$ cat src/rtl/prog_clk_divider.sv
// Programmable divide-by-N stage with a one-cycle period-start tick.
// Ratio changes and stop requests are only accepted at period boundaries.
module prog_clk_divider #(
  parameter int WIDTH = 4
) (
  input  logic             clk,
  input  logic             rst,
  input  logic             en,
  input  logic [WIDTH-1:0] ratio,
  output logic             div_out,
  output logic             tick,
  output logic [WIDTH-1:0] cur_ratio
);

  typedef enum logic {
    IDLE = 1'b0,
    RUN  = 1'b1
  } state_t;

  localparam logic [WIDTH-1:0] ONE   = WIDTH'(1);
  localparam logic [WIDTH:0]   ONE_W = (WIDTH + 1)'(1);

  state_t           state;
  logic [WIDTH-1:0] cnt;
  logic             start;
  logic             boundary;
  logic [WIDTH:0]   half;
  logic [WIDTH:0]   cnt_inc;

  assign start    = en && (ratio != '0);
  assign boundary = (cnt == (cur_ratio - ONE));
  // One extra bit so that N = 2**WIDTH-1 rounds up without wrapping.
  assign half     = ({1'b0, cur_ratio} + ONE_W) >> 1;
  assign cnt_inc  = {1'b0, cnt} + ONE_W;

  always_ff @(posedge clk or negedge rst) begin
    if (!rst) begin
      state     <= IDLE;
      cnt       <= '0;
      cur_ratio <= '0;
      div_out   <= 1'b0;
      tick      <= 1'b0;
    end else begin
      case (state)
        IDLE: begin
          cnt <= '0;
          if (start) begin
            state     <= RUN;
            cur_ratio <= ratio;
            tick      <= 1'b1;
            div_out   <= 1'b1;
          end else begin
            cur_ratio <= '0;
            tick      <= 1'b0;
            div_out   <= 1'b0;
          end
        end
        RUN: begin
          if (boundary) begin
            cnt <= '0;
            if (start) begin
              cur_ratio <= ratio;
              tick      <= 1'b1;
              div_out   <= 1'b1;
            end else begin
              state     <= IDLE;
              cur_ratio <= '0;
              tick      <= 1'b0;
              div_out   <= 1'b0;
            end
          end else begin
            // cnt stays below cur_ratio-1 here, so the truncation cannot wrap.
            cnt     <= cnt_inc[WIDTH-1:0];
            tick    <= 1'b0;
            div_out <= (cnt_inc < half);
          end
        end
        default: begin
          state     <= IDLE;
          cnt       <= '0;
          cur_ratio <= '0;
          tick      <= 1'b0;
          div_out   <= 1'b0;
        end
      endcase
    end
  end

endmodule

$ cat config.mk
export PLATFORM = ihp-sg13g2
export DESIGN_NAME = prog_clk_divider
export DESIGN_NICKNAME = d
export VERILOG_FILES = /design/src/rtl/prog_clk_divider.sv
export SDC_FILE = /design/constraint.sdc
export NUM_CORES = 1
export LEC_CHECK = 0
export BUFFER_PORTS_ARGS = -buffer_cell sg13g2_buf_2
export CAP_MARGIN = 25
export CORE_AREA = 35 35 98 101
export CTS_CLUSTER_SIZE = 4
export DETAILED_ROUTE_END_ITERATION = 10
export DIE_AREA = 0 0 133 136
export GPL_ROUTABILITY_DRIVEN = 0
export MAX_ROUTING_LAYER = Metal4
export PLACE_DENSITY_LB_ADDON = 0.25
export SETUP_SLACK_MARGIN = 0.3
export SLEW_MARGIN = 20
export SYNTH_ARGS = -nofsm -noshare
export SYNTH_HDL_FRONTEND = slang
export SYNTH_SLANG_ARGS = --single-unit
export TNS_END_PERCENT = 5
$ cat constraint.sdc
create_clock -name clk -period 1 [get_ports clk]
set_input_delay 0.2 -clock clk [delete_from_list [all_inputs] [get_ports clk]]
set_output_delay 0.2 -clock clk [all_outputs]
set_load 0.01 [all_outputs]
$ cat ihp-sg13g2_excerpts/config.mk
# Excerpt of ihp-sg13g2/config.mk
# A value set with ?= is a default, which the design's own settings replace.
export DONT_USE_CELLS += \
sg13g2_lgcp_1 \
sg13g2_sighold \
sg13g2_slgcp_1 \
sg13g2_dfrbp_2
export IO_PLACER_V ?= Metal2
export IO_PLACER_H ?= Metal3
export CORE_MARGIN ?= 17.5
export PLACE_DENSITY ?= 0.65
export MIN_ROUTING_LAYER    ?= Metal2
export MAX_ROUTING_LAYER    ?= Metal5
$ cat ihp-sg13g2_excerpts/tech.lef
# Excerpt of ihp-sg13g2/lef/sg13g2_tech.lef
LAYER Metal2
  TYPE ROUTING ;
  DIRECTION VERTICAL ;
  PITCH 0.48 ;
  WIDTH 0.20 ;
END Metal2
LAYER Metal3
  TYPE ROUTING ;
  DIRECTION HORIZONTAL ;
  PITCH 0.42 ;
  WIDTH 0.20 ;
END Metal3
LAYER Metal4
  TYPE ROUTING ;
  DIRECTION VERTICAL ;
  PITCH 0.48 ;
  WIDTH 0.20 ;
END Metal4
LAYER Metal5
  TYPE ROUTING ;
  DIRECTION HORIZONTAL ;
  PITCH 0.42 ;
  WIDTH 0.20 ;
END Metal5
# Excerpt of ihp-sg13g2/lef/sg13g2_stdcell.lef
SITE CoreSite
  CLASS CORE ;
  SIZE 0.48 BY 3.78 ;
END CoreSite
$ cat ihp-sg13g2_excerpts/setRC.tcl
# Excerpt of ihp-sg13g2/setRC.tcl
# kohm/um and pF/um, for estimates until the routed wires are extracted.
set_layer_rc -layer Metal2 -resistance 2.53519E-03 -capacitance 1.69121E-04
set_layer_rc -layer Metal3 -resistance 1.54329E-03 -capacitance 1.82832E-04
set_layer_rc -layer Metal4 -resistance 6.31424E-04 -capacitance 1.66454E-04
set_layer_rc -layer Metal5 -resistance 6.84051E-04 -capacitance 8.57431E-05
set_wire_rc -signal -resistance 2.07259E-03 -capacitance 1.73072E-04
set_wire_rc -clock -resistance 2.48603E-03 -capacitance 1.44812E-04
$ cat ihp-sg13g2_excerpts/cells.lib
/* Excerpt of the cell library that the flow read, with its values unchanged. Cells: for some kinds
   of gate, the type with the most instances after synthesis of run 1. Some cells of the worst setup
   path after layout of run 1 are included. Some of that path's arcs have their delay table, with
   only the index points near the path's slews and loads. Where several tables fit an arc's edges,
   the slowest sets its delay; tables that set no delay on this path are left out. Further tables
   are examples, with their first few index points only. Other cells, attributes and tables are
   omitted. */
/* ihp-sg13g2/lib/sg13g2_stdcell_typ_1p20V_25C.lib */
library (sg13g2_stdcell_typ_1p20V_25C) {
  delay_model : table_lookup;
  capacitive_load_unit (1,pf);
  leakage_power_unit : "1pW";
  time_unit : "1ns";
  voltage_unit : "1V";
  input_threshold_pct_fall : 50;
  input_threshold_pct_rise : 50;
  nom_temperature : 25;
  nom_voltage : 1.2;
  output_threshold_pct_fall : 50;
  output_threshold_pct_rise : 50;
  slew_lower_threshold_pct_fall : 20;
  slew_lower_threshold_pct_rise : 20;
  slew_upper_threshold_pct_fall : 80;
  slew_upper_threshold_pct_rise : 80;
  operating_conditions (sg13g2_stdcell_typ_1p20V_25C) {
    process : 1;
    temperature : 25;
    voltage : 1.2;
  }
  lu_table_template (TIMING_DELAY_7x7ds1) {
    variable_1 : input_net_transition;
    variable_2 : total_output_net_capacitance;
  }
  power_lut_template (passive_POWER_7x1ds1) {
    variable_1 : input_transition_time;
  }
  cell (sg13g2_a221oi_1) {
    area : 14.5152;
    pin (Y) {
      direction : "output";
      function : "!((A1*A2)+(B1*B2)+C1)";
      timing () {
        related_pin : "A1";
        timing_sense : negative_unate;
        timing_type : combinational;
        when : "(A2 * B1 * !B2 * !C1)";
        cell_rise (TIMING_DELAY_7x7ds1) {
          index_1 ("0.0186, 0.0966");
          index_2 ("0.001, 0.0234");
          values ( \
            "0.10679, 0.30735", \
            "0.135137, 0.3378" \
          );
        }
      }
    }
    pin (A1) {
      direction : "input";
      capacitance : 0.00296655;
      rise_capacitance : 0.00294125;
      fall_capacitance : 0.00299185;
    }
    pin (A2) {
      direction : "input";
      capacitance : 0.00300247;
      rise_capacitance : 0.00305076;
      fall_capacitance : 0.00295419;
    }
    pin (B1) {
      direction : "input";
      capacitance : 0.00292453;
      rise_capacitance : 0.00291621;
      fall_capacitance : 0.00293285;
    }
    pin (B2) {
      direction : "input";
      capacitance : 0.00302059;
      rise_capacitance : 0.00308525;
      fall_capacitance : 0.00295594;
    }
    pin (C1) {
      direction : "input";
      capacitance : 0.0028559;
      rise_capacitance : 0.00293337;
      fall_capacitance : 0.00277843;
    }
  }
  cell (sg13g2_and2_1) {
    area : 9.072;
    cell_leakage_power : 137.61;
    pin (X) {
      direction : "output";
      function : "(A*B)";
    }
    pin (A) {
      direction : "input";
      capacitance : 0.00254256;
      rise_capacitance : 0.00254437;
      fall_capacitance : 0.00254074;
    }
    pin (B) {
      direction : "input";
      capacitance : 0.00253612;
      rise_capacitance : 0.0025895;
      fall_capacitance : 0.00248274;
    }
  }
  cell (sg13g2_buf_4) {
    area : 14.5152;
    pin (X) {
      direction : "output";
      function : "A";
      timing () {
        related_pin : "A";
        timing_sense : positive_unate;
        timing_type : combinational;
        cell_fall (TIMING_DELAY_7x7ds1) {
          index_1 ("0.0186, 0.0966, 0.174");
          index_2 ("0.001, 0.0936, 0.156");
          values ( \
            "0.0624446, 0.126646, 0.162059", \
            "0.0998451, 0.165055, 0.200625", \
            "0.124525, 0.191821, 0.227359" \
          );
        }
      }
    }
    pin (A) {
      direction : "input";
      capacitance : 0.00370215;
      rise_capacitance : 0.0038592;
      fall_capacitance : 0.00354511;
    }
  }
  cell (sg13g2_dfrbpq_1) {
    area : 48.9888;
    cell_leakage_power : 510.516;
    pin (Q) {
      direction : "output";
      function : "IQ";
    }
    pin (CLK) {
      direction : "input";
      capacitance : 0.00276968;
      rise_capacitance : 0.00296935;
      fall_capacitance : 0.00253673;
      internal_power () {
        rise_power (passive_POWER_7x1ds1) {
          index_1 ("0.0186, 0.0966, 0.174");
          values ( \
            "0.0110468, 0.0106605, 0.0106869" \
          );
        }
      }
    }
    pin (D) {
      direction : "input";
      capacitance : 0.00141962;
      rise_capacitance : 0.00140953;
      fall_capacitance : 0.00142972;
    }
    pin (RESET_B) {
      direction : "input";
      capacitance : 0.00508666;
      rise_capacitance : 0.00509659;
      fall_capacitance : 0.00507838;
    }
    ff (IQ,IQN) {
      clear : "RESET_B'";
      clocked_on : "CLK";
      next_state : "D";
    }
  }
  cell (sg13g2_dfrbpq_2) {
    area : 50.8032;
    pin (Q) {
      direction : "output";
      function : "IQ";
      timing () {
        related_pin : "CLK";
        timing_sense : non_unate;
        timing_type : rising_edge;
        cell_fall (TIMING_DELAY_7x7ds1) {
          index_1 ("0.0186, 0.0966");
          index_2 ("0.001, 0.0468, 0.078");
          values ( \
            "0.166796, 0.229169, 0.264228", \
            "0.204373, 0.266674, 0.301771" \
          );
        }
      }
    }
    pin (CLK) {
      direction : "input";
      capacitance : 0.00277906;
      rise_capacitance : 0.00297907;
      fall_capacitance : 0.00254571;
    }
    pin (D) {
      direction : "input";
      capacitance : 0.00142328;
      rise_capacitance : 0.00141333;
      fall_capacitance : 0.00143324;
    }
    pin (RESET_B) {
      direction : "input";
      capacitance : 0.00513072;
      rise_capacitance : 0.00514108;
      fall_capacitance : 0.00512209;
    }
    ff (IQ,IQN) {
      clear : "RESET_B'";
      clocked_on : "CLK";
      next_state : "D";
    }
  }
  cell (sg13g2_nand2b_1) {
    area : 9.072;
    cell_leakage_power : 128.618;
    pin (Y) {
      direction : "output";
      function : "!(!A_N*B)";
    }
    pin (A_N) {
      direction : "input";
      capacitance : 0.00224218;
      rise_capacitance : 0.0022721;
      fall_capacitance : 0.00221226;
    }
    pin (B) {
      direction : "input";
      capacitance : 0.00302537;
      rise_capacitance : 0.00314371;
      fall_capacitance : 0.00290704;
    }
  }
  cell (sg13g2_nor2_1) {
    area : 7.2576;
    cell_leakage_power : 82.9235;
    pin (Y) {
      direction : "output";
      function : "!(A+B)";
    }
    pin (A) {
      direction : "input";
      capacitance : 0.00304068;
      rise_capacitance : 0.00301218;
      fall_capacitance : 0.00306918;
    }
    pin (B) {
      direction : "input";
      capacitance : 0.00291906;
      rise_capacitance : 0.00299277;
      fall_capacitance : 0.00284534;
    }
  }
  cell (sg13g2_nor2_2) {
    area : 10.8864;
    pin (Y) {
      direction : "output";
      function : "!(A+B)";
      timing () {
        related_pin : "B";
        timing_sense : negative_unate;
        timing_type : combinational;
        cell_fall (TIMING_DELAY_7x7ds1) {
          index_1 ("0.174, 0.3294");
          index_2 ("0.0234, 0.039, 0.0648");
          values ( \
            "0.112864, 0.141504, 0.180362", \
            "0.150354, 0.188545, 0.239802" \
          );
        }
      }
    }
    pin (A) {
      direction : "input";
      capacitance : 0.00580332;
      rise_capacitance : 0.0057576;
      fall_capacitance : 0.00584904;
    }
    pin (B) {
      direction : "input";
      capacitance : 0.00560432;
      rise_capacitance : 0.00575112;
      fall_capacitance : 0.00545751;
    }
  }
  cell (sg13g2_xnor2_1) {
    area : 14.5152;
    pin (Y) {
      direction : "output";
      function : "!(A^B)";
      timing () {
        related_pin : "A";
        timing_sense : positive_unate;
        timing_type : combinational;
        when : "B";
        cell_fall (TIMING_DELAY_7x7ds1) {
          index_1 ("0.0186, 0.0966, 0.174");
          index_2 ("0.001, 0.0234");
          values ( \
            "0.071193, 0.16795", \
            "0.106734, 0.203694", \
            "0.130174, 0.227612" \
          );
        }
      }
    }
    pin (A) {
      direction : "input";
      capacitance : 0.00562179;
      rise_capacitance : 0.00565498;
      fall_capacitance : 0.0055886;
    }
    pin (B) {
      direction : "input";
      capacitance : 0.00508831;
      rise_capacitance : 0.00510961;
      fall_capacitance : 0.00506701;
    }
  }
  cell (sg13g2_xor2_1) {
    area : 14.5152;
    pin (X) {
      direction : "output";
      function : "(A^B)";
      timing () {
        related_pin : "B";
        timing_sense : positive_unate;
        timing_type : combinational;
        when : "!A";
        cell_fall (TIMING_DELAY_7x7ds1) {
          index_1 ("0.0186, 0.0966");
          index_2 ("0.001, 0.0234");
          values ( \
            "0.0809645, 0.141876", \
            "0.112178, 0.174534" \
          );
        }
      }
    }
    pin (A) {
      direction : "input";
      capacitance : 0.00574527;
      rise_capacitance : 0.00581365;
      fall_capacitance : 0.00567688;
    }
    pin (B) {
      direction : "input";
      capacitance : 0.00513561;
      rise_capacitance : 0.00521677;
      fall_capacitance : 0.00505445;
    }
  }
}
[Cells and area after synthesis of run 1, for the excerpt's cell types]
Instances and area
  dfrbpq_1: number 11, area of all instances 538.9 µm²
  and2_1: number 7, area of all instances 63.5 µm²
  nor2_1: number 7, area of all instances 50.8 µm²
  nand2b_1: number 5, area of all instances 45.4 µm²
  a221oi_1: number 3, area of all instances 43.5 µm²
  xnor2_1: number 3, area of all instances 43.5 µm²
  xor2_1: number 3, area of all instances 43.5 µm²
  nor2_2: number 1, area of all instances 10.9 µm²
  other types (16): number 30, area of all instances 328.3 µm²
  all cells: number 70, area of all instances 1168.4 µm²

[Slew, load and delay along the final worst setup path of run 1]
Extracted parasitics: loads include the wires, and delays are computed at the effective capacitance, not at the whole load.
Launch
  path type: reg-to-reg
  clock arrival at the launching flip-flop: 0.1682 ns
Arcs
  dfrbpq_2: pins CLK->Q, edge in and out rise->fall, input wire delay 0.0000 ns, input transition 0.0666 ns, load 0.0117 pF, arc delay 0.2044 ns
  xnor2_1: pins A->Y, edge in and out fall->fall, input wire delay 0.0001 ns, input transition 0.0313 ns, load 0.0136 pF, arc delay 0.1314 ns
  xor2_1: pins B->X, edge in and out fall->fall, input wire delay 0.0002 ns, input transition 0.0962 ns, load 0.0040 pF, arc delay 0.1205 ns
  a221oi_1: pins A1->Y, edge in and out fall->rise, input wire delay 0.0000 ns, input transition 0.0642 ns, load 0.0098 pF, arc delay 0.2027 ns
  nor2_2: pins B->Y, edge in and out rise->fall, input wire delay 0.0001 ns, input transition 0.1840 ns, load 0.0358 pF, arc delay 0.1382 ns
  buf_4: pins A->X, edge in and out fall->fall, input wire delay 0.0002 ns, input transition 0.1013 ns, load 0.0147 pF, arc delay 0.1110 ns
  nor2_1: pins A->Y, edge in and out fall->rise, input wire delay 0.0000 ns, input transition 0.0285 ns, load 0.0038 pF, arc delay 0.0614 ns
At the end point
  arrival time: 1.1387 ns
  required time: 1.0425 ns
  setup slack: -0.0961 ns

==> results of run 1 <==
cells by family after synthesis:
family          count (synthesis)  synth area share
simple gates                   35             0.269
flops                          11             0.461
compound gates                  9            0.0931
xor+xnor                        6            0.0745
buf+inv                         5            0.0404
mux                             4            0.0621
state kept, by name, summed over array words and instances, names as in the netlist:
register	count
tick	1
cnt	4
cur_ratio	4
state	1
div_out	1
worst max-delay path: cells and delay by family (launching register included):
kind | cells | cell delay, ns
buffers and inverters | 1 | 0.11
DFF | 1 | 0.20
AOI/OAI and AO/OA | 1 | 0.20
xor gates and xnor gates | 2 | 0.25
and+or+nand+nor | 2 | 0.20
path summary, 6_finish.rpt:
| path | end | slack [ns] | startpoint |
|---|---|---|---|
| worst max-delay path | cnt[3]$_DFF_PN0_ | -0.1 | cur_ratio[3]$_DFFE_PN0P_ |
| worst min register to register | cnt[0]$_DFF_PN0_ | 0.43 | cnt[0]$_DFF_PN0_ |
| worst min-delay path | state$_DFF_PN0_ | 0.25 | en |
| worst max register to register | cnt[3]$_DFF_PN0_ | -0.1 | cur_ratio[3]$_DFFE_PN0P_ |
| max in group asynchronous | state$_DFF_PN0_ | 0.54 | rst |
| min in group asynchronous | cur_ratio[2]$_DFFE_PN0P_ | 0.28 | rst |
layout make-up:
cell class / instances / area [µm²] / area share
repair buffers: 28 / 272 / 0.188
clock inverters: 1 / 5.44 / 0.00375
flip-flops and latches: 11 / 546 / 0.377
inverters: 3 / 16.3 / 0.0113
multi-input cells: 54 / 582 / 0.402
clock buffers: 3 / 27.2 / 0.0188
cells in the final DEF (no fill, tap or decap):
master	n
inv_1	4
xor2_1	3
buf_2	19
a21oi_1	2
or2_1	2
mux2_1	4
a221oi_1	3
nor2_2	1
and2_1	7
dfrbpq_1	7
buf_4	1
nand4_1	1
nor4_1	1
nand2_1	1
buf_8	2
nand3b_1	1
nand2b_1	5
nor3_1	1
or2_2	1
buf_1	9
a22oi_1	2
nor2b_1	3
a21o_1	2
nor2_1	7
nand3_1	4
dfrbpq_2	4
xnor2_1	3
metrics by stage:
| step | hold slack (ns) | util | setup TNS [ns] | power [mW] | setup slack [ns] |
|---|---|---|---|---|---|
| 2_1_floorplan | 0.297 | - | -0.102 | 1.65 | -0.0256 |
| 3_3_place_gp | 0.394 | 0.362 | -0.326 | 1.98 | -0.0523 |
| 3_5_place_dp | 0.398 | 0.362 | -0.617 | 2.00 | -0.0855 |
| 4_1_cts | 0.240 | 0.380 | -0.752 | 2.21 | -0.0988 |
| 5_1_grt | 0.244 | 0.381 | -1.33 | 2.33 | -0.163 |
| 6_report | 0.246 | 0.381 | -0.679 | 2.20 | -0.0961 |
power breakdown:
part           switching, mW  internal (mW)
clock                 0.0909         0.0629
combinational          0.509          0.590
sequential            0.0804          0.870
what timing repair did:
action	4_1_cts	5_1_grt
resized for setup	5	3
cloned	0	0
pin swaps	2	0
setup endpoints to repair	15	15
per-layer routing:
metal,share of wire,global-route usage
Metal5,0,-
Metal4,0.0054,0
Metal3,0.49,0.0344
Metal2,0.50,0.0388
==> summary.txt, run 1 <==
Logic synthesis
  • Warnings from Yosys: 1
  • Syn Area/Cell: 16.7 µm²
  • Register bit total from synthesis: 11
  • Synth Instances: 70
  • Synth area leader: dfrbpq_1
  • Post-synth top cells: dfrbpq_1, and2_1, nor2_1, nand2b_1
  • Syn Std Cell Area: 1170 µm²
  • Synthesized net count: 77
  • Main synth FF type: dfrbpq_1
  • Most common cell in the netlist: dfrbpq_1
  • Post-synth cell types: 24
  • Top cells by area, synth: dfrbpq_1, mux2_1, and2_1
  • Top-area cell type share of the netlist area: 0.461
  • Seq/Total Area, Yosys: 0.461

Die
  • Row cnt: 16
  • Die W: 133 µm
  • Die Ht: 136 µm
  • Initial Util: 0.307
  • Well Taps: 0
  • Die Footprint: 18100 µm²
  • Total core area: 3800 µm²
  • Ports: 13

Layout
  • Fin area: 1450 µm²
  • Fill count: 264
  • Share of layout cells above drive strength 1: 0.280
  • Final #Nets: 108
  • Final std cells w/o fill: 100
  • Area grow syn2layout: 24.1%
  • Antenna cell count: 0

Clock tree
  • Clock-pin slew on the worst setup and hold paths: 0.07 ns
  • CTS root buf: buf_2
  • H-tree Lvls: 1
  • CTS Buf Count: 3
  • Clock Sinks: 11
  • CTS tree: done
  • Insertion delay to the later sink of the worst-skew pair: 0.17 ns
  • Postcts setup bufs: 0
  • CTS Hold Bufs: 0
  • CTS max path bufs: 2

Placed design
  • Port Buffers: 12
  • Cell Count Post-Placement: 96
  • DP HPWL: 2020 µm
  • Placed instance area: 1380 µm²

Hold path
  • WHS Path Cells: 3
  • Tightest Hold Check Type: in2reg

Outcome
  • Violated checks: setup timing
  • Status: finished with violations

Detailed routing
  • Metal2 WL: 1200 µm
  • Final WL: 2400 µm
  • Vias: 547
  • Drt drc: 0
  • DRT Pass-1 Iters: 4
  • WL per Instance: 24.0 µm
  • DR vias/cell: 5.47
  • First DRT Iteration DRCs: 16
  • DR WL Metal4: 13 µm
  • Post-DRT Antenna Nets: 0
  • Metal3 wire length: 1180 µm

Critical path
  • Reg2reg path depth: 6
  • Setup crit start kind: flop
  • Critical-path top delay cell: dfrbpq_2
  • Worst EP required: 1.04 ns
  • Max FO, Critical Path: 6
  • CP peak stage delay: 0.20 ns
  • Crit path kind: reg2reg
  • Worst setup EP type: flop
  • Critical Path AT: 1.14 ns
  • Crit-path cells: xnor2_1, xor2_1, a221oi_1, nor2_2, buf_4, nor2_1

STA
  • Fmax: 912 MHz
  • Clock skew: 0.00697 ns
  • Fin. max-slew vios: 0
  • Final setup vio count: 9
  • Max-fanout violation count: 0
  • RSZ-0062 raised after global routing: true
  • Minimum clock period: 1.10 ns
  • Final setup margin: -0.0961 ns
  • Worst-Margin Slew: 0.197 ns
  • Period utilization: 1.10
  • Hold Vio Cnt, Final: 0
  • Relative slew margins: 0.921

Power
  • Max VDD drop: 8.61 mV
  • P per Cell Area: 1520 nW/µm²
  • Leakage power: 151 nW

GRT
  • Number of global-route vias before repair: 558
  • Gr usage total: 0.0253
  • Gr ovfl total: 0
  • Global-route wire length before repair: 3490 µm
  • Largest net degree at the start of global routing: 9
  • Antenna violations before repair: 0

Run
  • Max_cap viols: 0
No activity file was read; power rests on OpenSTA's default activity.
==> run 2: changes to the inputs <==
Settings changed: ABC_AREA set to 1.
==> summary.txt, run 2 <==
Outcome
  • Status: finished, final reports clean

Die
  • Total core area: 3800 µm² (unchanged)
  • Die Ht: 136 µm (unchanged)
  • Well Taps: 0 (unchanged)
  • Row cnt: 16 (unchanged)
  • Die W: 133 µm (unchanged)
  • Die Footprint: 18100 µm² (unchanged)
  • Initial Util: 0.301 (-0.00620)
  • Ports: 13 (unchanged)

Layout
  • Commonest non-fill, non-tap cell in the layout: nand2_1
  • Core Util, Final: 0.377 (-0.00429)
  • Final #Nets: 118 (+9.3%)
  • Share of layout cells above drive strength 1: 0.291 (+0.0109)
  • Fin area: 1430 µm² (-1.1%)
  • Area grow syn2layout: 25.2%
  • Most frequent cells in the layout: nand2_1, buf_2, inv_1
  • Largest regs: cnt: 4 flops, cur_ratio: 4 flops
  • Antenna cell count: 0 (unchanged)
  • Fill count: 261 (-1.1%)

Power
  • P_int: 1.39 mW (-8.6%)
  • Power Total: 2.07 mW (-6.1%)
  • Leakage power: 153 nW (+1.4%)
  • Seq pwr share: 0.489 (+0.058)
  • Clock power frac: 0.075 (+0.005)
  • P per Cell Area: 1440 nW/µm² (-5.0%)
  • Sw Share: 0.327 (+0.0183)
  • Max VDD drop: 16.3 mV (+89%)
  • Logic pwr share: 0.436 (-0.063)
  • Psw: 0.677 mW (-0.56%)

Logic synthesis
  • Post-synth top cells: nand2_1, dfrbpq_1, inv_1, nand3_1, nor2_1
  • Synth area leader: dfrbpq_1
  • Top-area cell type share of the netlist area: 0.471 (+0.00947)
  • Synthesized net count: 90 (+17%)
  • Synth Instances: 83 (+19%)
  • Post-synth cell types: 16 (-33%)
  • Warnings from Yosys: 1 (unchanged)
  • Most common cell in the netlist: nand2_1
  • Seq/Total Area, Yosys: 0.471 (+0.00947)
  • Syn Area/Cell: 13.8 µm² (-17%)
  • Syn Std Cell Area: 1140 µm² (-2.0%)
  • Top cells by area, synth: dfrbpq_1, nand2_1, nand3_1
  • Register bit total from synthesis: 11 (unchanged)
  • Main synth FF type: dfrbpq_1

GRT
  • Global-route wire length before repair: 3380 µm (-3.1%)
  • Number of global-route vias before repair: 564 (+1.1%)
  • Largest net degree at the start of global routing: 9 (unchanged)
  • GRT Max-Usage Layer: Metal2
  • Grt Metal2 use: 0.0434 (+0.00456)
  • Gr usage total: 0.0238 (-0.00154)
  • Metal3 usage: 0.0270 (-0.00743)
  • Antenna violations before repair: 0 (unchanged)
  • Gr ovfl total: 0 (unchanged)
  • Metal4 usage: 0 (unchanged)

Placed design
  • Placed instance area: 1310 µm² (-4.9%)
  • Place WS: 0.0134 ns (+0.0989 ns)
  • DP HPWL: 1820 µm (-9.9%)
  • Port Buffers: 12 (unchanged)

STA
  • Setup tns final: 0 ns (+0.679 ns)
  • Final setup vio count: 0 (-9)
  • Relative slew margins: 0.945 (+0.0236)
  • Period utilization: 0.968 (-0.128)
  • Max-fanout violation count: 0 (unchanged)
  • Worst-Margin Slew: 0.138 ns (-0.0593 ns)
  • RSZ-0062 raised after global routing: true
  • Minimum clock period: 0.968 ns (-0.128 ns)
  • Fmax: 1030 MHz (+13%)
  • Fin. max-slew vios: 0 (unchanged)
  • Clock skew: 0.00221 ns (-0.00476 ns)
  • Hold Vio Cnt, Final: 0 (unchanged)
  • Final setup margin: 0.0317 ns (+0.128 ns)

Critical path
  • Worst Setup EP: cnt[1]$_DFF_PN0_
  • Worst setup EP type: flop
  • Max FO, Critical Path: 8 (+2)
  • Reg2reg setup slack: 0.03 ns (+0.13 ns)
  • Crit path kind: reg2reg
  • Reg2reg path depth: 7 (+1)
  • Critical Path AT: 1.03 ns (-0.11 ns)
  • Setup crit start kind: flop
  • Reg2reg start: cur_ratio[0]$_DFFE_PN0P_
  • CP startpoint: cur_ratio[0]$_DFFE_PN0P_
  • Worst EP required: 1.06 ns (+0.02 ns)
  • Worst flop-to-flop path endpoint: cnt[1]$_DFF_PN0_

Clock tree
  • Clock Sinks: 11 (unchanged)
  • Insertion delay to the later sink of the worst-skew pair: 0.16 ns (about the same)
  • CTS Hold Bufs: 0 (unchanged)
  • CTS max path bufs: 2 (unchanged)
  • H-tree Lvls: 1 (unchanged)
  • CTS root buf: buf_2
  • Clock-pin slew on the worst setup and hold paths: 0.07 ns (about the same)
  • CTS tree: done
  • CTS Buf Count: 3 (unchanged)

Hold path
  • Tightest Hold Check Type: in2reg
  • WHS Path Cells: 3 (unchanged)

Detailed routing
  • WL per Instance: 20.4 µm (-15%)
  • First DRT Iteration DRCs: 11 (-5)
  • Drt drc: 0 (unchanged)
  • DRT Pass-1 Iters: 4 (unchanged)
  • DR vias/cell: 5.13 (-6.3%)
  • Post-DRT Antenna Nets: 0 (unchanged)
  • Vias: 564 (+3.1%)
  • Final WL: 2250 µm (-6.3%)

Run
  • Max_cap viols: 0 (unchanged)
[run 2: cells by family after synthesis]
kind of cell              count (synthesis)  synth area share
and+or+nand+nor                          49             0.353
buffers and inverters                    13            0.0650
xor gates and xnor gates                  6            0.0761
DFF                                      11             0.471
AOI/OAI and AO/OA                         4            0.0349
[run 2: final cells by class]
cell class / instances / area (µm²) / area share
flip-flops and latches: 11 / 548 / 0.382
multi-input cells: 59 / 543 / 0.378
repair buffers: 23 / 236 / 0.165
inverters: 13 / 74.4 / 0.0519
clock buffers: 3 / 27.2 / 0.0190
clock inverters: 1 / 5.44 / 0.00380
[run 2: what timing repair did]
action,4_1_cts,5_1_grt
setup endpoints to repair,15,15
resized for setup,1,9
setup buffers,4,0
pin swaps,3,4
hold endpoints to repair,0,0
[run 2: worst min path at each step]
stage | from | endpoint | slack [ns]
6_report | en | state$_DFF_PN0_ | 0.24
2_1_floorplan | rst | cnt[0]$_DFF_PN0_ | 0.30
3_3_place_gp | cur_ratio[2]$_DFFE_PN0P_ | cur_ratio[2]$_DFFE_PN0P_ | 0.35
4_1_cts | en | state$_DFF_PN0_ | 0.24
3_5_place_dp | cur_ratio[1]$_DFFE_PN0P_ | cur_ratio[1]$_DFFE_PN0P_ | 0.35
5_1_grt | en | state$_DFF_PN0_ | 0.24
[run 2: through the flow]
stage	cells	hold WS [ns]
floorplan	83	0.297
global placement	102	0.346
detailed placement	102	0.350
CTS	110	0.238
global route	110	0.237
finish	110	0.244
[run 2: critical path: stages (launching register included)]
cell	delay [ns]
dfrbpq_2	0.25
xor2_1	0.13
nand2_1	0.06
nor2_1	0.06
nand3_1	0.12
nand2_2	0.11
buf_2	0.11
nor2b_1	0.03
[run 2: per-layer routing]
layer / routed length (µm) / vias up
Metal1: - / 320
Metal2: 1270 / 238
Metal3: 950 / 6
Metal4: 21 / 0
Metal5: 0 / -
[run 2: power groups by stage]
stage	Sequential [mW]	Combinational, mW	Clock [mW]
2_1_floorplan	1.01	0.508	0
3_3_place_gp	1.01	0.776	0
3_5_place_dp	1.01	0.776	0
4_1_cts	1.00	0.833	0.160
5_1_grt	1.03	1.01	0.181
6_report	1.01	0.901	0.155
==> run 3: changes to the inputs <==
Clock period 1 ns to 0.9 ns, I/O delays scaled along.
==> summary.txt, run 3 (synthesis results as in run 2) <==
Die
  • Row cnt: 16 (unchanged)
  • Die W: 133 µm (unchanged)
  • Initial Util: 0.301 (unchanged)
  • Die Ht: 136 µm (unchanged)
  • Die Footprint: 18100 µm² (unchanged)
  • Total core area: 3800 µm² (unchanged)
  • Well Taps: 0 (unchanged)
  • Ports: 13 (unchanged)

Clock tree
  • CTS Buf Count: 3 (unchanged)
  • Clock Sinks: 11 (unchanged)
  • CTS tree: done
  • CTS max path bufs: 2 (unchanged)
  • Insertion delay to the later sink of the worst-skew pair: 0.17 ns (about the same)
  • CTS root buf: buf_2
  • Clock-pin slew on the worst setup and hold paths: 0.07 ns (about the same)
  • H-tree Lvls: 1 (unchanged)
  • CTS Hold Bufs: 0 (unchanged)

Detailed routing
  • Post-DRT Antenna Nets: 0 (unchanged)
  • First DRT Iteration DRCs: 17 (+6)
  • Drt drc: 0 (unchanged)
  • Final WL: 2290 µm (+2.0%)
  • DR vias/cell: 4.90 (-4.5%)
  • WL per Instance: 19.6 µm (-4.1%)
  • DRT Pass-1 Iters: 2 (-2)
  • Vias: 573 (+1.6%)

Critical path
  • Reg2reg path depth: 9 (+2)
  • Setup crit start kind: flop
  • Critical-path top delay cell: dfrbpq_2
  • Max FO, Critical Path: 6 (-2)
  • Critical Path AT: 1.03 ns (about the same)
  • Worst flop-to-flop path endpoint: div_out$_DFF_PN0_
  • Worst EP required: 0.95 ns (-0.11 ns)
  • Crit-path most repeated cell: nand2_1
  • Crit-path cells: nor2_2, xnor2_1, nand2_1, nand2_1, nand3_1, nand2_2, buf_8, nand2_2, nand2_1
  • Critical path's top delay family: simple AND/OR/NAND/NOR gates
  • Crit path kind: reg2reg
  • Worst setup EP type: flop
  • Buf/Inv on CP: 1 (unchanged)
  • Reg2reg start: cur_ratio[0]$_DFFE_PN0P_
  • Reg2reg setup slack: -0.07 ns (-0.11 ns)
  • CP peak stage delay: 0.23 ns (-0.02 ns)

GRT
  • Largest net degree at the start of global routing: 9 (unchanged)
  • Gr usage total: 0.0257 (+0.00192)
  • Global-route wire length before repair: 3700 µm (+9.3%)
  • Number of global-route vias before repair: 639 (+13%)
  • Antenna violations before repair: 0 (unchanged)
  • Gr ovfl total: 0 (unchanged)

Hold path
  • Min-Delay Startpoint: en
  • WHS Path Cells: 3 (unchanged)
  • Tightest Hold Check Type: in2reg
  • Hold Crit Endpoint: state$_DFF_PN0_

Layout
  • Commonest non-fill, non-tap cell in the layout: nand2_1
  • Most frequent cells in the layout: nand2_1, buf_2, buf_1
  • Antenna cell count: 0 (unchanged)
  • Final #Nets: 125 (+5.9%)
  • Area grow syn2layout: 33.3%
  • Fin area: 1530 µm² (+6.5%)
  • Largest regs: cnt: 4 flops, cur_ratio: 4 flops
  • Share of layout cells above drive strength 1: 0.316 (+0.0253)
  • Final std cells w/o fill: 117 (+6.4%)

STA
  • Final setup vio count: 11 (+11)
  • Hold Vio Cnt, Final: 0 (unchanged)
  • RSZ-0062 raised after global routing: true
  • Relative slew margins: 0.950 (+0.00447)
  • Final setup margin: -0.0739 ns (-0.106 ns)
  • Fin. max-slew vios: 0 (unchanged)
  • Setup tns final: -0.501 ns (-0.501 ns)
  • Fmax: 1030 MHz (-0.58%)
  • Clock skew: 0.00508 ns (+0.00287 ns)
  • Worst-Margin Slew: 0.127 ns (-0.0112 ns)
  • Minimum clock period: 0.974 ns (+0.00565 ns)
  • Period utilization: 1.08 (+0.114)
  • Max-fanout violation count: 0 (unchanged)

Power
  • Max VDD drop: 48.2 mV (+200%)
  • Power Total: 2.48 mW (+20%)
  • P per Cell Area: 1620 nW/µm² (+13%)
  • Leakage power: 148 nW (-2.9%)

Outcome
  • Violated checks: setup timing
  • Status: finished with violations

Placed design
  • Placed instance area: 1390 µm² (+6.0%)
  • Cell Count Post-Placement: 112 (+9.8%)
  • Port Buffers: 12 (unchanged)
  • DP HPWL: 1880 µm (+3.2%)
  • Place WS: -0.0566 ns (-0.0700 ns)

Run
  • Max_cap viols: 0 (unchanged)
[run 3: stage by stage]
step | utilization | hold slack, ns
after global placement | 0.365 | 0.358
after global routing | 0.401 | 0.222
after detailed placement | 0.365 | 0.367
final | 0.401 | 0.212
after CTS | 0.394 | 0.211
after floorplan | - | 0.277
[run 3: layout make-up]
type / count / area (µm²)
inverters: 13 / 76.2
repair buffers: 30 / 321
fillers: 258 / 2280
flip-flops and latches: 11 / 546
clock buffers: 3 / 27.2
clock inverters: 1 / 5.44
multi-input cells: 59 / 550
[run 3: worst max path at each step]
stage	startpoint	endpoint	cells after the start
2_1_floorplan	cur_ratio[0]$_DFFE_PN0P_	cur_ratio[2]$_DFFE_PN0P_	7
3_3_place_gp	cur_ratio[0]$_DFFE_PN0P_	div_out$_DFF_PN0_	9
6_report	cur_ratio[0]$_DFFE_PN0P_	div_out$_DFF_PN0_	9
3_5_place_dp	cur_ratio[0]$_DFFE_PN0P_	div_out$_DFF_PN0_	10
5_1_grt	cur_ratio[0]$_DFFE_PN0P_	div_out$_DFF_PN0_	9
4_1_cts	cur_ratio[1]$_DFFE_PN0P_	div_out$_DFF_PN0_	9
[run 3: timing repair]
action | 4_1_cts | 5_1_grt
cloned | 0 | 0
endpoints found under the setup margin | 17 | 17
gates resized for setup | 9 | 5
setup buffers | 1 | 0
hold endpoints to repair | 0 | 0
[run 3: worst reg2reg max path, stage by stage, from the launching register on]
cell and delay, ns:
dfrbpq_2 0.23, nor2_2 0.07, xnor2_1 0.10, nand2_1 0.06, nand2_1 0.04, nand3_1 0.11, nand2_2 0.08, buf_8 0.09
nand2_2 0.04, nand2_1 0.03
[run 3: layer usage]
layer | part of all wire | vias to the layer above | wire (µm) | GRT usage
Metal5 | 0 | - | 0 | -
Metal4 | 0.0022 | 0 | 5 | 0
Metal3 | 0.44 | 4 | 1000 | 0.0289
Metal2 | 0.56 | 236 | 1280 | 0.0472
Metal1 | - | 333 | - | -
[run 3: where the power goes]
| group | internal [mW] | switching [mW] |
|---|---|---|
| combinational | 0.648 | 0.551 |
| sequential | 0.974 | 0.132 |
| clock | 0.0700 | 0.103 |
| total | 1.69 | 0.786 |
